[src/rtl/nqueen_solver_pkg.sv]
// Shared types and helpers for the N-queens backtracking engine.
package nqueen_solver_pkg;

    // Controller states of the search / streaming engine
    typedef enum logic [2:0] {
        ST_IDLE      = 3'd0,
        ST_CHECK     = 3'd1,
        ST_SAFE      = 3'd2,
        ST_NEXT_COL  = 3'd3,
        ST_BACKTRACK = 3'd4,
        ST_EMIT      = 3'd5,
        ST_FINISH    = 3'd6
    } state_e;

    // Width of a row/column index for board size n (at least one bit)
    function automatic int idx_width(input int n);
        return (n <= 1) ? 1 : $clog2(n);
    endfunction

endpackage

[src/rtl/nq_conflict.sv]
// Combinational attack test between two queens: same column or same diagonal.
// Differences are formed one bit wider than the indices so they never wrap.
module nq_conflict #(
    parameter int RW = 3
) (
    input  logic [RW-1:0] row1,
    input  logic [RW-1:0] col1,
    input  logic [RW-1:0] row2,
    input  logic [RW-1:0] col2,
    output logic          conflict
);

    logic [RW:0] dcol_s;
    logic [RW:0] drow_s;

    // Absolute column and row distances, then the attack decision
    always_comb begin
        if (col1 >= col2) begin
            dcol_s = {1'b0, col1} - {1'b0, col2};
        end else begin
            dcol_s = {1'b0, col2} - {1'b0, col1};
        end
        if (row1 >= row2) begin
            drow_s = {1'b0, row1} - {1'b0, row2};
        end else begin
            drow_s = {1'b0, row2} - {1'b0, row1};
        end
        conflict = (col1 == col2) || (dcol_s == drow_s);
    end

endmodule

[src/rtl/nqueen_solver.sv]
// N-queens backtracking engine. One column index is held per row; placement
// of row r is checked against one earlier row per cycle. Solutions are
// streamed row by row as one-hot words over a valid/ready handshake.
module nqueen_solver
    import nqueen_solver_pkg::*;
#(
    parameter int N  = 8,
    parameter int CW = 16
) (
    input  logic                      clk,
    input  logic                      reset,
    input  logic                      start,
    input  logic                      find_all,
    input  logic                      out_ready,
    output logic                      out_valid,
    output logic [N-1:0]              out_data,
    output logic [idx_width(N)-1:0]   out_row,
    output logic                      out_last,
    output logic                      busy,
    output logic                      done,
    output logic                      found,
    output logic [CW-1:0]             sol_count
);

    localparam int RW    = idx_width(N);
    localparam int DEPTH = 2 ** RW;     // index space fully covered by RW bits
    localparam logic [RW-1:0] LAST = RW'(N - 1);

    state_e        state_q, state_d;
    logic [RW-1:0] r_q, r_d;
    logic [RW-1:0] k_q, k_d;
    logic [RW-1:0] i_q, i_d;
    logic [RW-1:0] col_q [DEPTH];
    logic [RW-1:0] col_d [DEPTH];
    logic          fa_q, fa_d;
    logic [CW-1:0] cnt_q, cnt_d;

    logic          out_valid_q, out_valid_d;
    logic [N-1:0]  out_data_q, out_data_d;
    logic [RW-1:0] out_row_q, out_row_d;
    logic          out_last_q, out_last_d;
    logic          busy_q, busy_d;
    logic          done_q, done_d;
    logic          found_q, found_d;

    logic          conflict_s;
    logic          accept_s;

    nq_conflict #(.RW(RW)) u_conflict (
        .row1     (k_q),
        .col1     (col_q[k_q]),
        .row2     (r_q),
        .col2     (col_q[r_q]),
        .conflict (conflict_s)
    );

    assign accept_s = out_valid_q && out_ready;

    // State register
    always_ff @(posedge clk or negedge reset) begin
        if (!reset) begin
            state_q <= ST_IDLE;
        end else begin
            state_q <= state_d;
        end
    end

    // Next-state and search datapath update
    always_comb begin
        state_d = state_q;
        r_d     = r_q;
        k_d     = k_q;
        i_d     = i_q;
        col_d   = col_q;
        fa_d    = fa_q;
        cnt_d   = cnt_q;
        case (state_q)
            ST_IDLE: begin
                if (start) begin
                    fa_d     = find_all;
                    cnt_d    = '0;
                    r_d      = '0;
                    col_d[0] = '0;
                    state_d  = ST_CHECK;
                end else begin
                    state_d = ST_IDLE;
                end
            end
            ST_CHECK: begin
                if (r_q == '0) begin
                    state_d = ST_SAFE;
                end else if (conflict_s) begin
                    state_d = ST_NEXT_COL;
                end else if (k_q == '0) begin
                    state_d = ST_SAFE;
                end else begin
                    k_d = k_q - RW'(1);
                end
            end
            ST_SAFE: begin
                if (r_q == LAST) begin
                    i_d     = '0;
                    state_d = ST_EMIT;
                end else begin
                    r_d                  = r_q + RW'(1);
                    col_d[r_q + RW'(1)]  = '0;
                    k_d                  = r_q;
                    state_d              = ST_CHECK;
                end
            end
            ST_NEXT_COL: begin
                if (col_q[r_q] == LAST) begin
                    state_d = ST_BACKTRACK;
                end else begin
                    col_d[r_q] = col_q[r_q] + RW'(1);
                    k_d        = r_q - RW'(1);
                    state_d    = ST_CHECK;
                end
            end
            ST_BACKTRACK: begin
                if (r_q == '0) begin
                    state_d = ST_FINISH;
                end else begin
                    r_d     = r_q - RW'(1);
                    state_d = ST_NEXT_COL;
                end
            end
            ST_EMIT: begin
                if (accept_s) begin
                    if (i_q == LAST) begin
                        cnt_d   = (&cnt_q) ? cnt_q : cnt_q + CW'(1);
                        state_d = fa_q ? ST_NEXT_COL : ST_FINISH;
                    end else begin
                        i_d = i_q + RW'(1);
                    end
                end else begin
                    i_d = i_q;
                end
            end
            ST_FINISH: begin
                state_d = ST_IDLE;
            end
            default: begin
                state_d = ST_IDLE;
            end
        endcase
    end

    // Output values for the coming cycle, derived from the next state
    always_comb begin
        out_valid_d = 1'b0;
        out_data_d  = '0;
        out_row_d   = '0;
        out_last_d  = 1'b0;
        if (state_d == ST_EMIT) begin
            out_valid_d = 1'b1;
            out_row_d   = i_d;
            out_last_d  = (i_d == LAST);
            for (int j = 0; j < N; j++) begin
                out_data_d[j] = (col_d[i_d] == RW'(j));
            end
        end else begin
            out_valid_d = 1'b0;
        end
        busy_d  = (state_d != ST_IDLE);
        done_d  = (state_d == ST_FINISH);
        found_d = (cnt_d != '0);
    end

    // Search datapath and registered outputs
    always_ff @(posedge clk or negedge reset) begin
        if (!reset) begin
            r_q         <= '0;
            k_q         <= '0;
            i_q         <= '0;
            fa_q        <= 1'b0;
            cnt_q       <= '0;
            for (int j = 0; j < DEPTH; j++) begin
                col_q[j] <= '0;
            end
            out_valid_q <= 1'b0;
            out_data_q  <= '0;
            out_row_q   <= '0;
            out_last_q  <= 1'b0;
            busy_q      <= 1'b0;
            done_q      <= 1'b0;
            found_q     <= 1'b0;
        end else begin
            r_q         <= r_d;
            k_q         <= k_d;
            i_q         <= i_d;
            fa_q        <= fa_d;
            cnt_q       <= cnt_d;
            col_q       <= col_d;
            out_valid_q <= out_valid_d;
            out_data_q  <= out_data_d;
            out_row_q   <= out_row_d;
            out_last_q  <= out_last_d;
            busy_q      <= busy_d;
            done_q      <= done_d;
            found_q     <= found_d;
        end
    end

    assign out_valid = out_valid_q;
    assign out_data  = out_data_q;
    assign out_row   = out_row_q;
    assign out_last  = out_last_q;
    assign busy      = busy_q;
    assign done      = done_q;
    assign found     = found_q;
    assign sol_count = cnt_q;

endmodule
[config.mk]
export PLATFORM = ihp-sg13g2
export DESIGN_NAME = nqueen_solver
export DESIGN_NICKNAME = d
export VERILOG_FILES = /design/src/rtl/nqueen_solver_pkg.sv /design/src/rtl/nq_conflict.sv /design/src/rtl/nqueen_solver.sv
export SDC_FILE = /design/constraint.sdc
export NUM_CORES = 1
export LEC_CHECK = 0
export BUFFER_PORTS_ARGS = -buffer_cell sg13g2_buf_1
export CORE_MARGIN = 20
export CORE_UTILIZATION = 50
export DETAILED_ROUTE_END_ITERATION = 12
export HOLD_SLACK_MARGIN = 0.1
export MAX_ROUTING_LAYER = Metal4
export PLACE_DENSITY = 0.69
export SYNTH_ARGS = -nofsm -noshare
export SYNTH_HDL_FRONTEND = slang
export SYNTH_SLANG_ARGS = --single-unit
export TNS_END_PERCENT = 100
[constraint.sdc]
create_clock -name clk -period 3.45 [get_ports clk]
set_input_delay 0.345 -clock clk [delete_from_list [all_inputs] [get_ports clk]]
set_output_delay 0.345 -clock clk [all_outputs]
set_load 0.05 [all_outputs]
[ihp-sg13g2_excerpts/config.mk]
# Excerpt of ihp-sg13g2/config.mk
# A value set with ?= is a default, which the design's own settings replace.
export DONT_USE_CELLS += \
sg13g2_lgcp_1 \
sg13g2_sighold \
sg13g2_slgcp_1 \
sg13g2_dfrbp_2
export IO_PLACER_V ?= Metal2
export IO_PLACER_H ?= Metal3
export MIN_ROUTING_LAYER    ?= Metal2
export MAX_ROUTING_LAYER    ?= Metal5
[ihp-sg13g2_excerpts/tech.lef]
# Excerpt of ihp-sg13g2/lef/sg13g2_tech.lef
LAYER Metal2
  TYPE ROUTING ;
  DIRECTION VERTICAL ;
  PITCH 0.48 ;
  WIDTH 0.20 ;
END Metal2
LAYER Metal3
  TYPE ROUTING ;
  DIRECTION HORIZONTAL ;
  PITCH 0.42 ;
  WIDTH 0.20 ;
END Metal3
LAYER Metal4
  TYPE ROUTING ;
  DIRECTION VERTICAL ;
  PITCH 0.48 ;
  WIDTH 0.20 ;
END Metal4
LAYER Metal5
  TYPE ROUTING ;
  DIRECTION HORIZONTAL ;
  PITCH 0.42 ;
  WIDTH 0.20 ;
END Metal5
# Excerpt of ihp-sg13g2/lef/sg13g2_stdcell.lef
SITE CoreSite
  CLASS CORE ;
  SIZE 0.48 BY 3.78 ;
END CoreSite
[ihp-sg13g2_excerpts/setRC.tcl]
# Excerpt of ihp-sg13g2/setRC.tcl
# kohm/um and pF/um, for estimates until the routed wires are extracted.
set_layer_rc -layer Metal2 -resistance 2.53519E-03 -capacitance 1.69121E-04
set_layer_rc -layer Metal3 -resistance 1.54329E-03 -capacitance 1.82832E-04
set_layer_rc -layer Metal4 -resistance 6.31424E-04 -capacitance 1.66454E-04
set_layer_rc -layer Metal5 -resistance 6.84051E-04 -capacitance 8.57431E-05
set_wire_rc -signal -resistance 2.07259E-03 -capacitance 1.73072E-04
set_wire_rc -clock -resistance 2.48603E-03 -capacitance 1.44812E-04
[ihp-sg13g2_excerpts/cells.lib]
/* Excerpt of the cell library that the flow read, with its values unchanged. Cells: for some kinds
   of gate, the type with the most total area after synthesis. It also covers part of the worst
   setup path after synthesis. Delay tables are given for some arcs of that path. Where several
   tables fit an arc's edges, the slowest sets its delay; tables that set no delay on this path are
   left out. Everything else is left out. */
/* ihp-sg13g2/lib/sg13g2_stdcell_typ_1p20V_25C.lib */
library (sg13g2_stdcell_typ_1p20V_25C) {
  delay_model : table_lookup;
  capacitive_load_unit (1,pf);
  leakage_power_unit : "1pW";
  time_unit : "1ns";
  voltage_unit : "1V";
  input_threshold_pct_fall : 50;
  input_threshold_pct_rise : 50;
  nom_temperature : 25;
  nom_voltage : 1.2;
  output_threshold_pct_fall : 50;
  output_threshold_pct_rise : 50;
  slew_lower_threshold_pct_fall : 20;
  slew_lower_threshold_pct_rise : 20;
  slew_upper_threshold_pct_fall : 80;
  slew_upper_threshold_pct_rise : 80;
  operating_conditions (sg13g2_stdcell_typ_1p20V_25C) {
    process : 1;
    temperature : 25;
    voltage : 1.2;
  }
  lu_table_template (TIMING_DELAY_7x7ds1) {
    variable_1 : input_net_transition;
    variable_2 : total_output_net_capacitance;
  }
  cell (sg13g2_a21oi_1) {
    area : 9.072;
    cell_leakage_power : 114.477;
    pin (Y) {
      direction : "output";
      function : "!((A1*A2)+B1)";
    }
    pin (A1) {
      direction : "input";
      capacitance : 0.00301392;
    }
    pin (A2) {
      direction : "input";
      capacitance : 0.00304949;
    }
    pin (B1) {
      direction : "input";
      capacitance : 0.00287829;
    }
  }
  cell (sg13g2_a221oi_1) {
    area : 14.5152;
    pin (Y) {
      direction : "output";
      function : "!((A1*A2)+(B1*B2)+C1)";
      timing () {
        related_pin : "B1";
        timing_sense : negative_unate;
        timing_type : combinational;
        when : "(A1 * !A2 * B2 * !C1)";
        cell_fall (TIMING_DELAY_7x7ds1) {
          index_1 ("0.0186, 0.0966, 0.174, 0.3294, 0.6408, 1.263, 2.5074");
          index_2 ("0.001, 0.0234, 0.039, 0.0648, 0.108, 0.18, 0.3");
          values ( \
            "0.0456987, 0.140543, 0.204977, 0.311165, 0.488858, 0.783945, 1.27583", \
            "0.0772352, 0.182867, 0.247744, 0.354006, 0.531577, 0.826971, 1.31864", \
            "0.0973099, 0.22022, 0.288454, 0.39594, 0.573366, 0.868583, 1.36089", \
            "0.125271, 0.279726, 0.35872, 0.474954, 0.656384, 0.951571, 1.4426", \
            "0.164035, 0.369101, 0.468489, 0.607673, 0.810948, 1.11896, 1.61198", \
            "0.214233, 0.495308, 0.626451, 0.807252, 1.05676, 1.41303, 1.94152", \
            "0.276867, 0.662791, 0.844992, 1.08689, 1.41815, 1.86809, 2.49803" \
          );
        }
      }
    }
    pin (A1) {
      direction : "input";
      capacitance : 0.00296655;
    }
    pin (A2) {
      direction : "input";
      capacitance : 0.00300247;
    }
    pin (B1) {
      direction : "input";
      capacitance : 0.00292453;
    }
    pin (B2) {
      direction : "input";
      capacitance : 0.00302059;
    }
    pin (C1) {
      direction : "input";
      capacitance : 0.0028559;
    }
  }
  cell (sg13g2_and4_1) {
    area : 14.5152;
    pin (X) {
      direction : "output";
      function : "(A*B*C*D)";
      timing () {
        related_pin : "D";
        timing_sense : positive_unate;
        timing_type : combinational;
        cell_rise (TIMING_DELAY_7x7ds1) {
          index_1 ("0.0186, 0.0966, 0.174, 0.3294, 0.6408, 1.263, 2.5074");
          index_2 ("0.001, 0.0234, 0.039, 0.0648, 0.108, 0.18, 0.3");
          values ( \
            "0.139669, 0.222515, 0.268042, 0.340424, 0.460277, 0.659686, 0.992166", \
            "0.167619, 0.250848, 0.296248, 0.368772, 0.488779, 0.688332, 1.02136", \
            "0.188147, 0.272422, 0.317811, 0.390374, 0.51056, 0.710065, 1.04319", \
            "0.219707, 0.306693, 0.352879, 0.425586, 0.545731, 0.74549, 1.07782", \
            "0.266848, 0.358678, 0.406037, 0.478739, 0.599117, 0.799065, 1.13135", \
            "0.328531, 0.433812, 0.482444, 0.556144, 0.67682, 0.876498, 1.209", \
            "0.406744, 0.535035, 0.590055, 0.667628, 0.790693, 0.991839, 1.32368" \
          );
        }
      }
    }
    pin (A) {
      direction : "input";
      capacitance : 0.00236977;
    }
    pin (B) {
      direction : "input";
      capacitance : 0.00249579;
    }
    pin (C) {
      direction : "input";
      capacitance : 0.00249119;
    }
    pin (D) {
      direction : "input";
      capacitance : 0.00249915;
    }
  }
  cell (sg13g2_buf_4) {
    area : 14.5152;
    pin (X) {
      direction : "output";
      function : "A";
      timing () {
        related_pin : "A";
        timing_sense : positive_unate;
        timing_type : combinational;
        cell_fall (TIMING_DELAY_7x7ds1) {
          index_1 ("0.0186, 0.0966, 0.174, 0.3294, 0.6408, 1.263, 2.5074");
          index_2 ("0.001, 0.0936, 0.156, 0.2592, 0.432, 0.72, 1.2");
          values ( \
            "0.0624446, 0.126646, 0.162059, 0.219971, 0.3164, 0.47678, 0.744084", \
            "0.0998451, 0.165055, 0.200625, 0.258456, 0.354944, 0.515315, 0.782426", \
            "0.124525, 0.191821, 0.227359, 0.285247, 0.381483, 0.541902, 0.809068", \
            "0.159644, 0.231784, 0.267445, 0.325087, 0.421314, 0.581694, 0.848629", \
            "0.206049, 0.287523, 0.324136, 0.381138, 0.476863, 0.636349, 0.903047", \
            "0.260422, 0.356317, 0.393672, 0.451581, 0.546171, 0.704788, 0.970741", \
            "0.316414, 0.433542, 0.476436, 0.536923, 0.632485, 0.792146, 1.05667" \
          );
        }
      }
    }
    pin (A) {
      direction : "input";
      capacitance : 0.00370215;
    }
  }
  cell (sg13g2_dfrbpq_1) {
    area : 48.9888;
    cell_leakage_power : 510.516;
    pin (Q) {
      direction : "output";
      function : "IQ";
    }
    pin (CLK) {
      direction : "input";
      capacitance : 0.00276968;
    }
    pin (D) {
      direction : "input";
      capacitance : 0.00141962;
    }
    pin (RESET_B) {
      direction : "input";
      capacitance : 0.00508666;
    }
    ff (IQ,IQN) {
      clear : "RESET_B'";
      clocked_on : "CLK";
      next_state : "D";
    }
  }
  cell (sg13g2_nor2_1) {
    area : 7.2576;
    cell_leakage_power : 82.9235;
    pin (Y) {
      direction : "output";
      function : "!(A+B)";
    }
    pin (A) {
      direction : "input";
      capacitance : 0.00304068;
    }
    pin (B) {
      direction : "input";
      capacitance : 0.00291906;
    }
  }
}
Use of the excerpt's cells after synthesis:

Instances and area
* dfrbpq_1: number 69, area of all instances 3380.2 sq um
* nor2_1: number 62, area of all instances 450.0 sq um
* a21oi_1: number 44, area of all instances 399.2 sq um
* a221oi_1: number 22, area of all instances 319.3 sq um
* and4_1: number 10, area of all instances 145.2 sq um
* buf_4: number 9, area of all instances 130.6 sq um
* other types (35): number 431, area of all instances 4598.6 sq um
* all cells: number 647, area of all instances 9423.1 sq um

Worst setup path after synthesis, arc by arc:

OpenSTA, ideal clock, no wires.

* kind: register to register
* clock arrival at the launching flip-flop: 0.0000 ns

Arcs
* dfrbpq_1: timing arc CLK->Q, edges rise->fall, input slew 0.0000 ns, fanout 2, load 0.0218 pF, cell delay 0.1961 ns, arrival at the output 0.1961 ns
* buf_16: timing arc A->X, edges fall->fall, input slew 0.0740 ns, fanout 10, load 0.0540 pF, cell delay 0.0990 ns, arrival at the output 0.2951 ns
* mux4_1: timing arc S0->X, edges fall->rise, input slew 0.0278 ns, fanout 1, load 0.0028 pF, cell delay 0.1867 ns, arrival at the output 0.4818 ns
* mux2_2: timing arc A0->X, edges rise->rise, input slew 0.0346 ns, fanout 4, load 0.0109 pF, cell delay 0.1146 ns, arrival at the output 0.5964 ns
* and4_1: timing arc D->X, edges rise->rise, input slew 0.0443 ns, fanout 1, load 0.0039 pF, cell delay 0.1595 ns, arrival at the output 0.7559 ns
* buf_4: timing arc A->X, edges rise->rise, input slew 0.0424 ns, fanout 5, load 0.0151 pF, cell delay 0.0952 ns, arrival at the output 0.8511 ns
* nand3_1: timing arc C->Y, edges rise->fall, input slew 0.0335 ns, fanout 1, load 0.0036 pF, cell delay 0.0776 ns, arrival at the output 0.9286 ns
* buf_4: timing arc A->X, edges fall->fall, input slew 0.0761 ns, fanout 4, load 0.0177 pF, cell delay 0.1017 ns, arrival at the output 1.0303 ns
* o21ai_1: timing arc A1->Y, edges fall->rise, input slew 0.0304 ns, fanout 2, load 0.0061 pF, cell delay 0.1069 ns, arrival at the output 1.1372 ns
* a221oi_1: timing arc B1->Y, edges rise->fall, input slew 0.1014 ns, fanout 1, load 0.0025 pF, cell delay 0.0856 ns, arrival at the output 1.2228 ns
* or3_1: timing arc B->X, edges fall->fall, input slew 0.0841 ns, fanout 2, load 0.0054 pF, cell delay 0.1666 ns, arrival at the output 1.3894 ns
* a221oi_1: timing arc B1->Y, edges fall->rise, input slew 0.0417 ns, fanout 1, load 0.0027 pF, cell delay 0.1183 ns, arrival at the output 1.5077 ns
* buf_2: timing arc A->X, edges rise->rise, input slew 0.1056 ns, fanout 6, load 0.0224 pF, cell delay 0.1296 ns, arrival at the output 1.6374 ns
* and4_1: timing arc B->X, edges rise->rise, input slew 0.0590 ns, fanout 1, load 0.0014 pF, cell delay 0.1444 ns, arrival at the output 1.7817 ns

* arrival time: 1.7817 ns
* required time: 3.3297 ns
* path slack: 1.5480 ns

==> impl_metrics.csv <==
group,metric,value,unit
synth,synthCells,647,
cts,cts_num_sinks,69,
sta,clock.fmax,368,MHz
cells_and_area,antennaDiodeCount,0,
synth,synth.avg_cell_area,14.6,um^2
worst_setup_path,cp_num_buf_inv,4,
floorplanning,nWellTaps,0,
power_and_ir_drop,p_sw,1.38,mW
global_routing,antenna_found_initial,0,
power_and_ir_drop,internal_power,2.23,mW
worst_setup_path,worst-path-max-fanout,7,
worst_setup_path,arrival,2.94,ns
synth,yosysTopAreaCell,"dfrbpq_1",
cts,cts_max_path_buffers,2,
synth,syn-num-nets,652,
sta,slew_violations,0,
floorplanning,die_h,177,um
worst_setup_path,critical_path.max_stage_delay,0.27,ns
synth,synth_seq_cells,69,
cells_and_area,layout-drive-gt1-share,5.63,%
sta,drv_fanout,1,
worst_setup_path,crit_type,"flip-flop to flip-flop",
synth,synth_area_leaders,"dfrbpq_1 (36%), nor2_1 (4.8%), a21oi_1 (4.2%)",
worst_setup_path,critPathTopFamily,"compound AO/OA/AOI/OAI gates",
power_and_ir_drop,leakagePower,552,nW
global_routing,grt_pass1_wl,33400,um
power_and_ir_drop,p_seq_share,37.4,%
routing,dr_total_vias,5267,
synth,synth.top_cell.area_share,35.9,%
sta,min_period,2.72,ns
cts,path_clk_slew,0.04,ns
synth,synthMostInstantiatedCell,"dfrbpq_1",
synth,netlist_area,9420,um^2
outcome,status,"finished with violations",
worst_hold_path,hold_depth,2,
cts,cts_inserted_buffers,17,
sta,min_period_over_period,78.8,%
routing,vias_per_cell,7.41,
placement,hpwlAfterDp,17000,um
sta,tns,0,ns
worst_setup_path,worst-r2r-cell-count,13,
worst_setup_path,timing.rr.start,"r_q[2]",
cts,cts_max_level,4,
power_and_ir_drop,pwr-share-clk,16.8,%
floorplanning,die_w,177,um
power_and_ir_drop,power-per-cell-area,365,nW/um^2
worst_setup_path,start_kind,"flip-flop",
worst_setup_path,end_kind,"flip-flop",
global_routing,grt_pass1_vias,5052,
sta,hold_viol,0,
worst_setup_path,path_cells,"buf_1 -> buf_1 -> nand2b_1 -> nor2_1 -> o21ai_1 -> buf_1 -> and3_1 -> buf_1 -> xnor2_1 -> o21ai_1 -> a221oi_1 -> a22oi_1 -> and4_1",
sta,setup_violations,0,
synth,yosys_warnings,1,
synth,synthFlopType,"dfrbpq_1",
worst_setup_path,crit_top_cell,"buf_1",
floorplanning,placeableCoreArea,18100,um^2
synth,synth_common_cells,"dfrbpq_1 (69), nor2_1 (62), nand2_1 (46)",
routing,antenna_left,0,
cells_and_area,nets,707,
sta,fin_skew,0.00719,ns
worst_setup_path,timing.rr.end,"out_data[7]",
placement,place_congestion,0.647,
worst_hold_path,hold_path.class,"input port to flip-flop",
power_and_ir_drop,swShare,38.2,%
cts,clk_latency,0.34,ns
routing,wl_per_cell,30.3,um
cts,cts_resized,0,
routing,post-route-drc-count,0,
global_routing,grtUsageTotal,13.0,%
cts,root_buffer,"buf_4",
sta,tightest_slew,0.433,ns
synth,ys_types,41,
power_and_ir_drop,max-vdd-ir-drop,0.0135,V
sta,relSlewSlack,82.7,%
worst_setup_path,r2r_slack,0.73,ns
power_and_ir_drop,combPwrFrac,45.8,%
outcome,violations,"max-fanout violations",
global_routing,grt_max_degree,17,
floorplanning,dieArea,31400,um^2
worst_setup_path,cp.required,3.67,ns
worst_setup_path,cp_slowest_cell,"a22oi_1",
cts,cts_hold_buf,0,
worst_hold_path,min_delay_worst_endpoint,"fa_q",
cts,postCtsSetupBuffers,0,
floorplanning,rows,35,
global_routing,grt_overflow_total,0,
routing,wl,21500,um
sta,grt_setup_unrepaired,"no",
cells_and_area,area_growth,4.97,%
floorplanning,start_util,52.1,%
placement,io_buffers,36,
cts,cts_tree,"done",
power_and_ir_drop,p_total,3.61,mW
synth,ys_seq_area_share,35.9,%
worst_hold_path,min_from,"find_all",
run,drv_cap,0,
floorplanning,boundaryPins,37,
routing,drtIter0Drc,393,
routing,dr.pass1.iters,5,
[cell families (layout without fill, tap and decap cells)]
kind of cell	after synthesis	count (layout)	share of synthesized area, %
AO/OA/AOI/OAI	145	145	16.2
XOR/XNOR	10	10	1.54
buffers and inverters	82	146	8.47
flip-flops	69	69	35.9
multiplexers	18	18	5.60
AND/OR/NAND/NOR	323	323	32.3
[worst max path at each step]
stage                 from     endpoint  slack (ns)  cells past startpoint
floorplan           r_q[1]  out_data[7]        1.55                     13
global placement    r_q[2]  out_data[2]        0.87                     13
detailed placement  r_q[2]  out_data[7]        0.82                     11
CTS                 r_q[2]  out_data[7]        0.82                     11
global route        r_q[2]  out_data[2]        0.51                     13
finish              r_q[2]  out_data[7]        0.73                     13
[cell usage in the layout (no fill, tap or decap), types with 12 or more instances in the layout]
cell      count
nor3_1       37
nand2b_1     18
nor2b_1      14
nand4_1      15
a221oi_1     22
o21ai_1      42
nand3_1      37
nor2_1       62
and3_1       12
buf_8        16
buf_1        88
dfrbpq_1     69
a21oi_1      44
a21o_1       13
nand2_1      46
a22oi_1      23
and2_1       23
inv_1        38
[stage by stage]
step	hold WS, ns	cells	setup slack (ns)	cell area [um^2]	util, %
after floorplan	0.285	647	1.55	9420	-
after global placement	0.327	683	0.866	9440	52.2
after detailed placement	0.327	683	0.821	9440	52.2
after CTS	0.190	711	0.816	9890	54.7
after global routing	0.175	711	0.515	9890	54.7
final	0.206	711	0.730	9890	54.7
[power by group through the flow]
stage / Combinational, mW / Sequential (mW) / Clock, mW
6_report: 1.65 / 1.35 / 0.605
4_1_cts: 1.62 / 1.35 / 0.611
5_1_grt: 1.78 / 1.36 / 0.647
2_1_floorplan: 1.38 / 1.30 / 0
3_3_place_gp: 1.58 / 1.36 / 0
3_5_place_dp: 1.61 / 1.36 / 0
[flip-flops by register name, indices dropped and copies added (netlist names)]
signal	cells
col_q	24
sol_count	16
out_data	8
i_q	3
k_q	3
out_row	3
r_q	3
state_q	3
busy	1
done	1
fa_q	1
found	1
out_last	1
out_valid	1
[routing by layer]
layer / track usage (%) / vias to the layer above / routed length [um]
Metal1: - / 2513 / -
Metal2: 23.0 / 2469 / 10000
Metal3: 15.2 / 285 / 9930
Metal4: 0.0290 / 0 / 1590
Metal5: - / - / 0
[final cells by class]
type                    count  area (um^2)
fillers                  1034         8210
multi-input cells         496         5250
flip-flops and latches     69         3380
repair buffers             88          639
clock buffers              17          392
inverters                  30          176
clock inverters            11         59.9
No activity file was read; power rests on OpenSTA's default activity.
